**config.mk**
```make
export PLATFORM = ihp-sg13g2
export DESIGN_NAME = imem_dmem_arbiter
export DESIGN_NICKNAME = d
export VERILOG_FILES = /design/src/rtl/imem_dmem_arbiter.sv
export SDC_FILE = /design/constraint.sdc
export NUM_CORES = 1
export LEC_CHECK = 0
export ABC_AREA = 1
export BUFFER_PORTS_ARGS = -buffer_cell sg13g2_buf_4
export CELL_PAD_IN_SITES_DETAIL_PLACEMENT = 1
export CELL_PAD_IN_SITES_GLOBAL_PLACEMENT = 1
export CORE_ASPECT_RATIO = 1.4
export CORE_MARGIN = 30
export CORE_UTILIZATION = 30
export CTS_BUF_LIST = sg13g2_buf_2
export DETAILED_ROUTE_END_ITERATION = 10
export PLACE_DENSITY_LB_ADDON = 0.1
export SYNTH_ARGS = -nofsm -noshare
export SYNTH_HDL_FRONTEND = slang
export SYNTH_SLANG_ARGS = --single-unit
```
**constraint.sdc**
```tcl
create_clock -name clk -period 3.2 [get_ports clk]
set_clock_uncertainty 0.15 [all_clocks]
set_input_delay 0.8 -clock clk [delete_from_list [all_inputs] [get_ports clk]]
set_output_delay 0.8 -clock clk [all_outputs]
set_load 0.1 [all_outputs]
```
**src/rtl/imem_dmem_arbiter.sv**
```systemverilog
`default_nettype none
// ============================================================================
// Module   : imem_dmem_arbiter
// Brief    : Shares one 1-cycle-latency single-port RAM between the fetch
//            and data ports, with a data address window and byte steering.
// Revision : 1.0 - initial release
// ============================================================================
module imem_dmem_arbiter #(
  parameter int          ADDR_W       = 16,
  parameter logic [31:0] BASE         = 32'h80000000,
  parameter int          STARVE_LIMIT = 4
) (
  input  logic              clk,
  input  logic              rst,
  input  logic [ADDR_W-1:0] i_addr,
  input  logic              i_oe,
  output logic [31:0]       i_rdata,
  output logic              i_ready,
  input  logic [31:0]       d_addr,
  input  logic              d_oe,
  input  logic [3:0]        d_we,
  input  logic [31:0]       d_wdata,
  output logic [31:0]       d_rdata,
  output logic              d_ready,
  output logic              d_overrun,
  output logic [ADDR_W-3:0] ram_addr,
  output logic              ram_en,
  output logic [3:0]        ram_we,
  output logic [31:0]       ram_wdata,
  input  logic [31:0]       ram_rdata
);

  localparam int                 c_CNT_W = $clog2(STARVE_LIMIT + 1);
  localparam logic [c_CNT_W-1:0] c_LIMIT = c_CNT_W'(STARVE_LIMIT);

  logic               r_i_pend;
  logic [ADDR_W-1:0]  r_i_pend_addr;
  logic               r_i_infl;
  logic [31:0]        r_i_hold;

  logic               r_d_pend;
  logic [31:0]        r_d_pend_addr;
  logic [3:0]         r_d_pend_we;
  logic [31:0]        r_d_pend_wdata;
  logic               r_d_infl;
  logic               r_d_oow;
  logic [1:0]         r_d_off;
  logic [31:0]        r_d_hold;
  logic               r_d_ovr;

  logic [c_CNT_W-1:0] r_starve;

  logic               w_i_ready;
  logic               w_d_ready;
  logic               w_i_free;
  logic               w_d_free;
  logic               w_i_cap;
  logic               w_d_req;
  logic               w_d_cap;
  logic               w_i_cand;
  logic [ADDR_W-1:0]  w_i_addr;
  logic               w_d_cand;
  logic [31:0]        w_d_addr;
  logic [3:0]         w_d_we;
  logic [31:0]        w_d_wdata;
  logic [1:0]         w_off;
  logic               w_d_in_win;
  logic               w_d_ram;
  logic               w_d_oow_go;
  logic               w_contest;
  logic               w_i_grant;
  logic               w_d_grant;
  logic [3:0]         w_we_sh;
  logic [31:0]        w_d_rsh;
  logic               w_unused_ok;

  // Ready outputs are forced low while reset is asserted.
  assign w_i_ready = rst & r_i_infl;
  assign w_d_ready = rst & (r_d_infl | r_d_oow);

  assign w_i_free  = !r_i_pend && (!r_i_infl || w_i_ready);
  assign w_d_free  = !r_d_pend && (!(r_d_infl || r_d_oow) || w_d_ready);

  assign w_i_cap   = i_oe && w_i_free;
  assign w_d_req   = d_oe || (d_we != 4'b0000);
  assign w_d_cap   = w_d_req && w_d_free;

  // A pending slot takes priority over a same-cycle bypass capture.
  assign w_i_cand  = r_i_pend | w_i_cap;
  assign w_i_addr  = r_i_pend ? r_i_pend_addr : i_addr;

  assign w_d_cand  = r_d_pend | w_d_cap;
  assign w_d_addr  = r_d_pend ? r_d_pend_addr  : d_addr;
  assign w_d_we    = r_d_pend ? r_d_pend_we    : d_we;
  assign w_d_wdata = r_d_pend ? r_d_pend_wdata : d_wdata;
  assign w_off     = w_d_addr[1:0];

  assign w_d_in_win = (w_d_addr[31:ADDR_W] == BASE[31:ADDR_W]);
  assign w_d_ram    = w_d_cand &  w_d_in_win;
  assign w_d_oow_go = w_d_cand & ~w_d_in_win;

  assign w_contest  = w_i_cand & w_d_ram;
  assign w_i_grant  = w_i_cand & (~w_d_ram | (r_starve == c_LIMIT));
  assign w_d_grant  = w_d_ram & ~w_i_grant;

  assign w_we_sh    = w_d_we << w_off;

  assign ram_en     = rst & (w_i_grant | w_d_grant);
  assign ram_addr   = w_d_grant ? w_d_addr[ADDR_W-1:2] : w_i_addr[ADDR_W-1:2];
  assign ram_we     = (rst & w_d_grant) ? w_we_sh : 4'b0000;
  assign ram_wdata  = w_d_wdata << {w_off, 3'b000};

  assign w_d_rsh    = ram_rdata >> {r_d_off, 3'b000};

  assign i_ready    = w_i_ready;
  assign d_ready    = w_d_ready;
  assign d_overrun  = r_d_ovr;

  always_comb begin
    i_rdata = r_i_hold;
    d_rdata = r_d_hold;
    if (w_i_ready) begin
      i_rdata = ram_rdata;
    end
    if (rst && r_d_infl) begin
      d_rdata = w_d_rsh;
    end else if (rst && r_d_oow) begin
      d_rdata = 32'h0000_0000;
    end
  end

  // Fetch addresses are word aligned; the byte offset is never decoded.
  assign w_unused_ok = &{1'b0, i_addr[1:0]};

  always_ff @(posedge clk) begin
    if (!rst) begin
      r_i_pend       <= 1'b0;
      r_i_pend_addr  <= '0;
      r_i_infl       <= 1'b0;
      r_i_hold       <= 32'h0000_0000;
      r_d_pend       <= 1'b0;
      r_d_pend_addr  <= 32'h0000_0000;
      r_d_pend_we    <= 4'b0000;
      r_d_pend_wdata <= 32'h0000_0000;
      r_d_infl       <= 1'b0;
      r_d_oow        <= 1'b0;
      r_d_off        <= 2'b00;
      r_d_hold       <= 32'h0000_0000;
      r_d_ovr        <= 1'b0;
      r_starve       <= '0;
    end else begin
      r_i_pend <= w_i_cand & ~w_i_grant;
      r_i_infl <= w_i_grant;
      if (w_i_cap) begin
        r_i_pend_addr <= i_addr;
      end
      if (w_i_ready) begin
        r_i_hold <= ram_rdata;
      end

      // Out-of-window accesses never wait, so only RAM-bound data can pend.
      r_d_pend <= w_d_ram & ~w_d_grant;
      r_d_infl <= w_d_grant;
      r_d_oow  <= w_d_oow_go;
      if (w_d_cap) begin
        r_d_pend_addr  <= d_addr;
        r_d_pend_we    <= d_we;
        r_d_pend_wdata <= d_wdata;
      end
      if (w_d_grant) begin
        r_d_off <= w_off;
      end
      if (w_d_ready) begin
        r_d_hold <= d_rdata;
      end
      if (w_d_req && !w_d_free) begin
        r_d_ovr <= 1'b1;
      end

      if (w_i_grant) begin
        r_starve <= '0;
      end else if (w_contest && w_d_grant && (r_starve != c_LIMIT)) begin
        r_starve <= r_starve + 1'b1;
      end
    end
  end

endmodule
`default_nettype wire

```
==> summary.txt, run 1 <==
Run status
  • Status: finished with violations
  • Failing checks: max-fanout violations

Route
  • Total Routed Length: ~47000 um
  • TritonRoute pass-1 iters: 4
  • Remaining DRCs: 0
  • Vias: 8789
  • DR iter-0 viols: 359
  • Post-route ant nets: 0
  • Avg Vias per Cell: 5.25
  • DR WL/cell: 27.9 um

Final layout
  • Post-route insts no fill: approximately 1700
  • Most common cell after layout, fill and taps aside: nand2_1
  • Fin nets: 1793
  • Fillers: 4000
  • Final Instance Area: approximately 22000 um2
  • Ant diodes: 0
  • Commonest non-fill, non-tap cells in the layout: nand2_1, buf_4, o21ai_1, tiehi, dfrbpq_1
  • Core Util, Final: 0.404
  • Syn-to-layout area delta: 32.4%
  • Share of cells above drive strength 1: 0.201

STA
  • Max-fanout violation count: 1
  • Max-slew violation count: 0
  • Fin Setup TNS: 0 ns
  • Fmax achieved: ~330 MHz
  • Worst Tran Pin Value: 0.366 ns
  • RSZ-0062 raised after global routing: no
  • Setup-failing EPs final: 0
  • Slew HR: 0.854
  • Final Critical Period: 3.00 ns
  • Tcrit/Tclk final: 0.939
  • Final Hold Vio Count: 0

Pwr
  • Total chip power: 4250 uW
  • Leak: between 1.5 and 2 uW
  • Peak VDD IR: 2270 uV
  • Pwr dens: 196 nW/um2

Worst setup path
  • CP max-delay cell: buf_8
  • Crit path cell chain: buf_4 > nor2_1 > nand2_1 > nor2_2 > nand3_1 > nand2_2 > nand3_1 > nand2_2 > nand3_1 > buf_4 > buf_1 > a21oi_2 > buf_8
  • Endpoint class of the critical path: primary output
  • Top delay family on crit path: simple AND/OR/NAND/NOR gates
  • Max incr delay on CP: 0.14 ns
  • CP max FO: 4
  • Crit path top cell by count: nand3_1
  • Bufs and invs on worst path: 4
  • WS Path Type: input pin to primary output
  • Crit path arrival time: 2.05 ns
  • Req. time, crit path: about 2.3 ns
  • Type of origin of the critical path: input pin

Clock network
  • CTS tree: done
  • CTS Buf Count: 49
  • Max clock buf depth: 3
  • CTS sink count: 157
  • CTS HTree Levels: 5
  • CTS clock-pin slew for the worst setup and hold paths: 0.06 ns
  • Clock root cell: buf_2
  • Clock latency on the worst-skew pair: around 0.48 ns

Logic synthesis
  • Synth warnings: 1
  • Mapped Area: 16300 um2
  • Yosys reg bits: 157
  • Yosys cell types: 34
  • Post-synthesis sequential area ratio: 0.471
  • Synth Instances: about 1200
  • Synth Area per Inst: 13.7 um2
  • Synth area leader: dfrbpq_1
  • Largest cells by area after synthesis: dfrbpq_1, nand2_1, o21ai_1, a21oi_1, nor2_1
  • Post-synth top area share: 0.471

GRT
  • Vias in the first global route: 9629
  • Total Routing Usage GR: 0.0719
  • Largest net degree at the start of global routing: 17
  • Initial antenna violation count: 0
  • GR Overflow Total: 0
  • Global-route wire length before repair: 69600 um

Place
  • Placed cell area: approximately 21000 um2
  • # port buffers: 235
  • Dpl cells: 1620
  • DP HPWL: 39400 um
  • GPL Wtd Cong: 0.549

Floorplanning
  • Die ar.: 86500 um2
  • N_taps: 0
  • Cell Rows: 72
  • Chip width: 257 um
  • Die height: 336 um
  • Initial core utilization: 0.305
  • Top Ports: approximately 240
  • Core Region: 53600 um2

Job
  • Max-Cap Viols: 0

Min path
  • Hold WC Path Type: flip-flop to flip-flop
## per-layer routing
metal   vias to the layer above  global-route usage  wire length (um)
Metal1                     4785                   -                 -
Metal2                     3956               0.169             23600
Metal3                       48               0.123             22600
Metal4                        0                   0               467
Metal5                        -                   0                 0
## flip-flops by register name, summed over array words and instances, names as in the netlist
| signal | flops |
|---|---|
| r_i_infl | 1 |
| r_i_pend_addr | 14 |
| r_i_pend | 1 |
| r_d_pend_addr | 32 |
| r_d_off | 2 |
| r_i_hold | 32 |
| r_d_pend | 1 |
| r_d_pend_we | 4 |
| r_d_pend_wdata | 32 |
| r_d_hold | 32 |
| r_d_oow | 1 |
| d_overrun | 1 |
| r_d_infl | 1 |
| r_starve | 3 |
## path summary, 6_finish.rpt
| kind | start | endpoint | slack [ns] | depth (start not counted) |
|---|---|---|---|---|
| hold reg to reg | r_d_pend_addr[19]$_SDFFE_PN0P_ | r_d_pend_addr[19]$_SDFFE_PN0P_ | 0.14 | 2 |
| setup reg to reg | r_d_infl$_SDFF_PN0_ | r_d_pend_wdata[14]$_SDFFE_PN0P_ | 1.31 | 12 |
| setup / recovery | d_addr[22] | ram_we[2] | 0.20 | 13 |
| hold / removal | r_d_pend_addr[19]$_SDFFE_PN0P_ | r_d_pend_addr[19]$_SDFFE_PN0P_ | 0.14 | 2 |
## cell families after synthesis
kind of cell	share of synthesized area
AND/OR/NAND/NOR	0.218
AO/OA/AOI/OAI	0.196
buffers and inverters	0.0920
flip-flops	0.471
multiplexers	0.0211
XOR/XNOR	0.00178
other	0.000444
## where the power goes
group / internal, uW / switching, uW
clock: 306 / 498
sequential: 2740 / 17.7
combinational: 219 / 469
## Yosys cell counts
| cell | count |
|---|---|
| a21o_1 | 2 |
| inv_8 | 1 |
| nand4_1 | 2 |
| inv_2 | 2 |
| buf_2 | 23 |
| nand2b_2 | 1 |
| nand3b_1 | 1 |
| tiehi | 1 |
| nor3_1 | 9 |
| inv_1 | 120 |
| inv_4 | 1 |
| o21ai_1 | 161 |
| nand2b_1 | 2 |
| and2_1 | 19 |
| nor2b_1 | 4 |
| nand3_1 | 41 |
| nor4_1 | 1 |
| a22oi_1 | 17 |
| a21oi_2 | 17 |
| nand2_1 | 272 |
| mux2_1 | 19 |
| a21oi_1 | 141 |
| nor2_2 | 3 |
| buf_8 | 5 |
| nand2_2 | 4 |
| nor3_2 | 3 |
| buf_16 | 1 |
| xnor2_1 | 1 |
| xor2_1 | 1 |
| buf_1 | 56 |
| and3_1 | 2 |
| buf_4 | 2 |
| nor2_1 | 97 |
| dfrbpq_1 | 157 |
## layout make-up
type / instances / area, um2 / share of cell area
Sequential cell: 157 / 7690 / 0.356
Clock inverter: 3 / 16.3 / 0.000755
Clock buffer: 49 / 445 / 0.0205
Tie cell: 157 / 1140 / 0.0527
Inverter: 124 / 697 / 0.0322
Timing Repair Buffer: 364 / 4480 / 0.207
Multi-Input combinational cell: 820 / 7160 / 0.331
## per-stage QoR
| step | hold WS, ns | worst slack, ns |
|---|---|---|
| global route | 0.161 | 0.00630 |
| global placement | 0.126 | 0.0963 |
| finish | 0.142 | 0.195 |
| CTS | 0.147 | 0.0276 |
| floorplan | 0.116 | -0.136 |
| detailed placement | 0.129 | 0.0515 |
## tightest hold or removal path, cell delays in order (launching register included)
cell and delay [ns]:
dfrbpq_1 0.19, inv_1 0.03, a21oi_1 0.04
## what timing repair did
action	in CTS	in global routing
setup buffers	0	2
gates resized for setup	0	12
hold buffers	0	0
endpoints found under the setup margin	0	36
(Power assumes the default switching activity.)
==> inputs of run 2 (changes only) <==
--- a/config.mk
+++ b/config.mk
@@ -11,7 +11,7 @@
 export CELL_PAD_IN_SITES_GLOBAL_PLACEMENT = 1
 export CORE_ASPECT_RATIO = 1.4
 export CORE_MARGIN = 30
-export CORE_UTILIZATION = 30
+export CORE_UTILIZATION = 46
 export CTS_BUF_LIST = sg13g2_buf_2
 export DETAILED_ROUTE_END_ITERATION = 10
 export PLACE_DENSITY_LB_ADDON = 0.1
==> summary.txt, run 2 (synthesis results as in run 1) <==
Run status
  • Status: finished with violations
  • Failing checks: max-fanout violations

Floorplanning
  • Chip width: 219 um
  • N_taps: 0
  • Cell Rows: 58
  • Core Region: between 30000 and 40000 um2
  • Die height: approximately 280 um
  • Top Ports: 238
  • Die ar.: 62100 um2
  • Initial core utilization: 0.469

GRT
  • Vias in the first global route: 9290
  • Global-route wire length before repair: roughly 66000 um
  • Total Routing Usage GR: 0.0931
  • Largest net degree at the start of global routing: 17
  • Initial antenna violation count: 0
  • GR Overflow Total: 0

Worst setup path
  • CP max-delay cell: nand2_1
  • Max incr delay on CP: 0.20 ns
  • Crit path cell chain: buf_4 > buf_1 > nand2_1 > inv_1 > buf_1 > buf_1 > nand2_1 > nand2_1 > buf_4
  • Type of origin of the critical path: input pin
  • Bufs and invs on worst path: 6
  • CP max FO: 8
  • WS Path Type: input pin to primary output
  • Top delay family on crit path: buffers and inverters
  • Crit path arrival time: 2.06 ns
  • Endpoint class of the critical path: primary output
  • Req. time, crit path: 2.25 ns

Clock network
  • Clock latency on the worst-skew pair: 0.45 ns
  • # hold bufs at CTS: 0
  • Clock root cell: buf_2
  • CTS clock-pin slew for the worst setup and hold paths: roughly 0.060 ns
  • CTS tree: done
  • CTS sink count: 157
  • CTS Buf Count: 49
  • CTS HTree Levels: 5
  • Max clock buf depth: 3

Route
  • Total Routed Length: between 40000 and 50000 um
  • Metal4 wire len: slightly below 1000 um
  • Avg Vias per Cell: 5.34
  • DR iter-0 viols: 453
  • Remaining DRCs: 0
  • DR WL/cell: 26.5 um
  • Metal2 WL: ~23000 um
  • TritonRoute pass-1 iters: 4
  • Vias: roughly 8900
  • Wire length on Metal3: approximately 20000 um
  • Post-route ant nets: 0

Pwr
  • Pwr dens: around 200 nW/um2
  • Total chip power: 4230 uW
  • Leak: approximately 0.77 uW
  • Peak VDD IR: a little over 5000 uV

Final layout
  • Multi-input gate area: 7140 um2
  • Most common cell after layout, fill and taps aside: nand2_1
  • Fin nets: 1792
  • Fillers: 2558
  • Ant diodes: 0
  • Share of cells above drive strength 1: 0.194
  • Syn-to-layout area delta: 31.7%
  • Reg area: 7690 um2
  • Core Util, Final: 0.618
  • Commonest non-fill, non-tap cells in the layout: nand2_1, buf_4, o21ai_1, dfrbpq_1, tiehi

STA
  • RSZ-0062 raised after global routing: no
  • Worst Tran Pin Value: 0.301 ns
  • Slew HR: 0.880
  • Fmax achieved: 332 MHz
  • Fin Setup TNS: 0 ns
  • Max-fanout violation count: 1
  • Final Critical Period: 3.01 ns
  • Tcrit/Tclk final: 0.942
  • Setup-failing EPs final: 0
  • Hold slack final: roughly 0.15 ns
  • Setup WS post-layout: 0.187 ns
  • Final Hold Vio Count: 0
  • Max-slew violation count: 0

Job
  • Max-Cap Viols: 0

Place
  • GPL Wtd Cong: slightly below 0.6
  • Dpl ws: roughly 0.15 ns
  • DP HPWL: approximately 37000 um
  • # port buffers: between 200 and 250

Min path
  • Hold WC Path Type: flip-flop to flip-flop
run 2: changes by cell type in the layout (fill, tap and decap cells not counted):
cell	before	now
buf_1	114	120
buf_8	7	2
buf_2	56	52
buf_4	236	238
nor3_1	7	9
nor3_2	5	3
a21oi_1	140	141
a21oi_2	18	17
dfrbpq_1	156	157
dfrbpq_2	1	0
nor2b_1	3	4
nor2b_2	1	0
run 2: where the power goes:
part / internal (uW) / total, uW / switching (uW)
Sequential: 2740 / 2760 / 19.1
Clock: 305 / 790 / 484
Combinational: 216 / 685 / 469
Total: 3260 / 4230 / 972
run 2: final timing paths:
path              slack [ns]  depth (start not counted)                            from                               to
setup / recovery        0.19                          9                             rst                       i_rdata[4]
hold / removal          0.15                          2  r_d_pend_addr[22]$_SDFFE_PN0P_   r_d_pend_addr[22]$_SDFFE_PN0P_
setup reg to reg        1.40                          9             r_d_pend$_SDFF_PN0_  r_d_pend_wdata[11]$_SDFFE_PN0P_
hold reg to reg         0.15                          2  r_d_pend_addr[22]$_SDFFE_PN0P_   r_d_pend_addr[22]$_SDFFE_PN0P_
run 2: worst register-to-register path: stages, from the launching register on:
cell and delay [ns]:
dfrbpq_1 0.28, a21oi_2 0.09, nand2_1 0.08, buf_1 0.12, buf_1 0.19, buf_1 0.19
buf_1 0.20, buf_1 0.21, o21ai_1 0.10, a21oi_1 0.07
run 2: final cells by class:
class                           instances  area share
Timing Repair Buffer                  363       0.204
Clock inverter                          3    0.000759
Inverter                              124      0.0324
Multi-Input combinational cell        820       0.332
Clock buffer                           49      0.0206
Sequential cell                       157       0.357
Tie cell                              157      0.0529
run 2: repair_timing:
item / in CTS / in global routing
endpoints found under the setup margin: 0 / 14
gates resized for setup: 0 / 1
setup buffers: 0 / 3
run 2: through the flow:
stage               instance area (um2)  std cells
floorplan                         17500       1345
global placement                  21000       1618
detailed placement                21000       1618
CTS                               21500       1670
global route                      21500       1673
finish                            21500       1673
run 2: per-layer routing:
layer | part of all wire | global-route usage
Metal3 | 0.45 | 0.148
Metal2 | 0.53 | 0.233
Metal5 | 0 | 0
Metal4 | 0.022 | 0
==> inputs of run 3 (changes only) <==
--- a/config.mk
+++ b/config.mk
@@ -15,6 +15,7 @@
 export CTS_BUF_LIST = sg13g2_buf_2
 export DETAILED_ROUTE_END_ITERATION = 10
 export PLACE_DENSITY_LB_ADDON = 0.1
+export RECOVER_POWER = 100
 export SYNTH_ARGS = -nofsm -noshare
 export SYNTH_HDL_FRONTEND = slang
 export SYNTH_SLANG_ARGS = --single-unit
==> summary.txt, run 3 (synthesis results as in run 1) <==
Final layout
  • Ant diodes: 0
  • Fillers: 2559
  • Final Instance Area: 21500 um2
  • Commonest non-fill, non-tap cells in the layout: nand2_1, buf_4, o21ai_1, dfrbpq_1, tiehi
  • Fin nets: 1792
  • Syn-to-layout area delta: 31.6%
  • Most common cell after layout, fill and taps aside: nand2_1
  • Share of cells above drive strength 1: 0.191

Route
  • TritonRoute pass-1 iters: 5
  • Post-route ant nets: 0
  • Vias: 8930
  • Avg Vias per Cell: 5.34
  • DR iter-0 viols: 430
  • Total Routed Length: 44300 um
  • DR WL/cell: 26.5 um
  • Remaining DRCs: 0

Floorplanning
  • Chip width: 219 um
  • Core Region: 34800 um2
  • Die height: 283 um
  • Cell Rows: 58
  • Top Ports: 238
  • Die ar.: 62100 um2
  • N_taps: 0
  • Initial core utilization: 0.469

Worst setup path
  • Launch point of the worst reg-to-reg path: r_d_pend$_SDFF_PN0_
  • Endpoint class of the critical path: primary output
  • WS Path Type: input pin to primary output
  • Type of origin of the critical path: input pin
  • Top delay family on crit path: buffers and inverters
  • Max incr delay on CP: 0.20 ns
  • Setup crit start: rst
  • Req. time, crit path: 2.25 ns
  • CP max FO: 8
  • Bufs and invs on worst path: 6
  • Crit path cell chain: buf_4 > buf_1 > nand2_1 > inv_1 > buf_1 > buf_1 > nand2_1 > nand2_1 > buf_4
  • CP max-delay cell: nand2_1
  • Crit path arrival time: 2.06 ns

Min path
  • Hold WC Path Type: flip-flop to flip-flop
  • Worst hold start: r_d_pend_addr[27]$_SDFFE_PN0P_

STA
  • Fmax achieved: 332 MHz
  • Final Hold Vio Count: 0
  • Slew HR: 0.880
  • Tcrit/Tclk final: 0.941
  • Max-fanout violation count: 1
  • Worst Tran Pin Value: approximately 0.3 ns
  • Final Critical Period: 3.01 ns
  • Hold slack final: between 0.1 and 0.15 ns
  • Setup-failing EPs final: 0
  • Max-slew violation count: 0
  • Setup WS post-layout: 0.188 ns

Clock network
  • Clock latency on the worst-skew pair: 0.45 ns
  • Max clock buf depth: 3
  • CTS HTree Levels: 5
  • Clock root cell: buf_2
  • CTS sink count: 157
  • CTS Buf Count: 49
  • CTS clock-pin slew for the worst setup and hold paths: around 0.050 ns
  • CTS tree: done

Place
  • # port buffers: 235
  • DP HPWL: roughly 37000 um
  • Dpl ws: approximately 0.15 ns
  • GPL Wtd Cong: 0.580
  • Placed cell area: 21000 um2

GRT
  • Largest net degree at the start of global routing: 17
  • Total Routing Usage GR: 0.0931
  • Global-route wire length before repair: 65700 um
  • Initial antenna violation count: 0
  • Vias in the first global route: ~9300
  • GR Overflow Total: 0

Pwr
  • Total chip power: ~4200 uW
  • Leak: approximately 0.77 uW
  • Pwr dens: 197 nW/um2
  • Peak VDD IR: 5170 uV

Run status
  • Failing checks: max-fanout violations
  • Status: finished with violations

Job
  • Max-Cap Viols: 0
run 3: worst reg2reg max path, delay by kind of cell, from the launching register on:
family                 cells  stage delay (ns)
AOI/OAI and AO/OA          3             0.26
buffers and inverters      5             0.92
DFF                        1             0.28
and+or+nand+nor            1             0.08
run 3: worst paths after layout:
path | cells past startpoint | endpoint | slack (ns)
hold / removal | 2 | r_d_pend_addr[27]$_SDFFE_PN0P_ | 0.15
hold reg to reg | 2 | r_d_pend_addr[27]$_SDFFE_PN0P_ | 0.15
setup reg to reg | 9 | r_d_pend_wdata[11]$_SDFFE_PN0P_ | 1.39
setup / recovery | 9 | i_rdata[4] | 0.19
run 3: final cells by class:
cell class | count | area [um2] | area share
repair buffers | 363 | 4390 | 0.204
clock buffers | 49 | 445 | 0.0207
multi-input cells | 820 | 7130 | 0.332
flip-flops and latches | 157 | 7690 | 0.358
tie cells | 157 | 1140 | 0.0530
clock inverters | 3 | 16.3 | 0.000759
inverters | 124 | 691 | 0.0321
run 3: power breakdown:
group	switching (uW)	total (uW)	internal, uW
sequential	19.1	2760	2740
combinational	469	684	215
clock	487	793	305
total	975	4240	3260
run 3: layer usage:
layer | global-route usage | wire length (um) | vias to the layer above
Metal1 | - | - | 4777
Metal5 | 0 | 0 | -
Metal3 | 0.148 | 20000 | 120
Metal4 | 0 | 837 | 0
Metal2 | 0.233 | 23500 | 4033
run 3: through the flow:
stage / instances / setup TNS (ns) / util
after floorplan: 1345 / -0.273 / -
after global placement: 1618 / 0 / 0.603
after detailed placement: 1618 / 0 / 0.603
after CTS: 1670 / 0 / 0.617
after global routing: 1673 / -0.0115 / 0.617
final: 1673 / 0 / 0.617
run 3: what timing repair did:
action / 4_1_cts / 5_1_grt
endpoints found under the setup margin: 0 / 14
setup buffers: 0 / 3
gates resized for setup: 0 / 1
hold buffers: 0 / 0
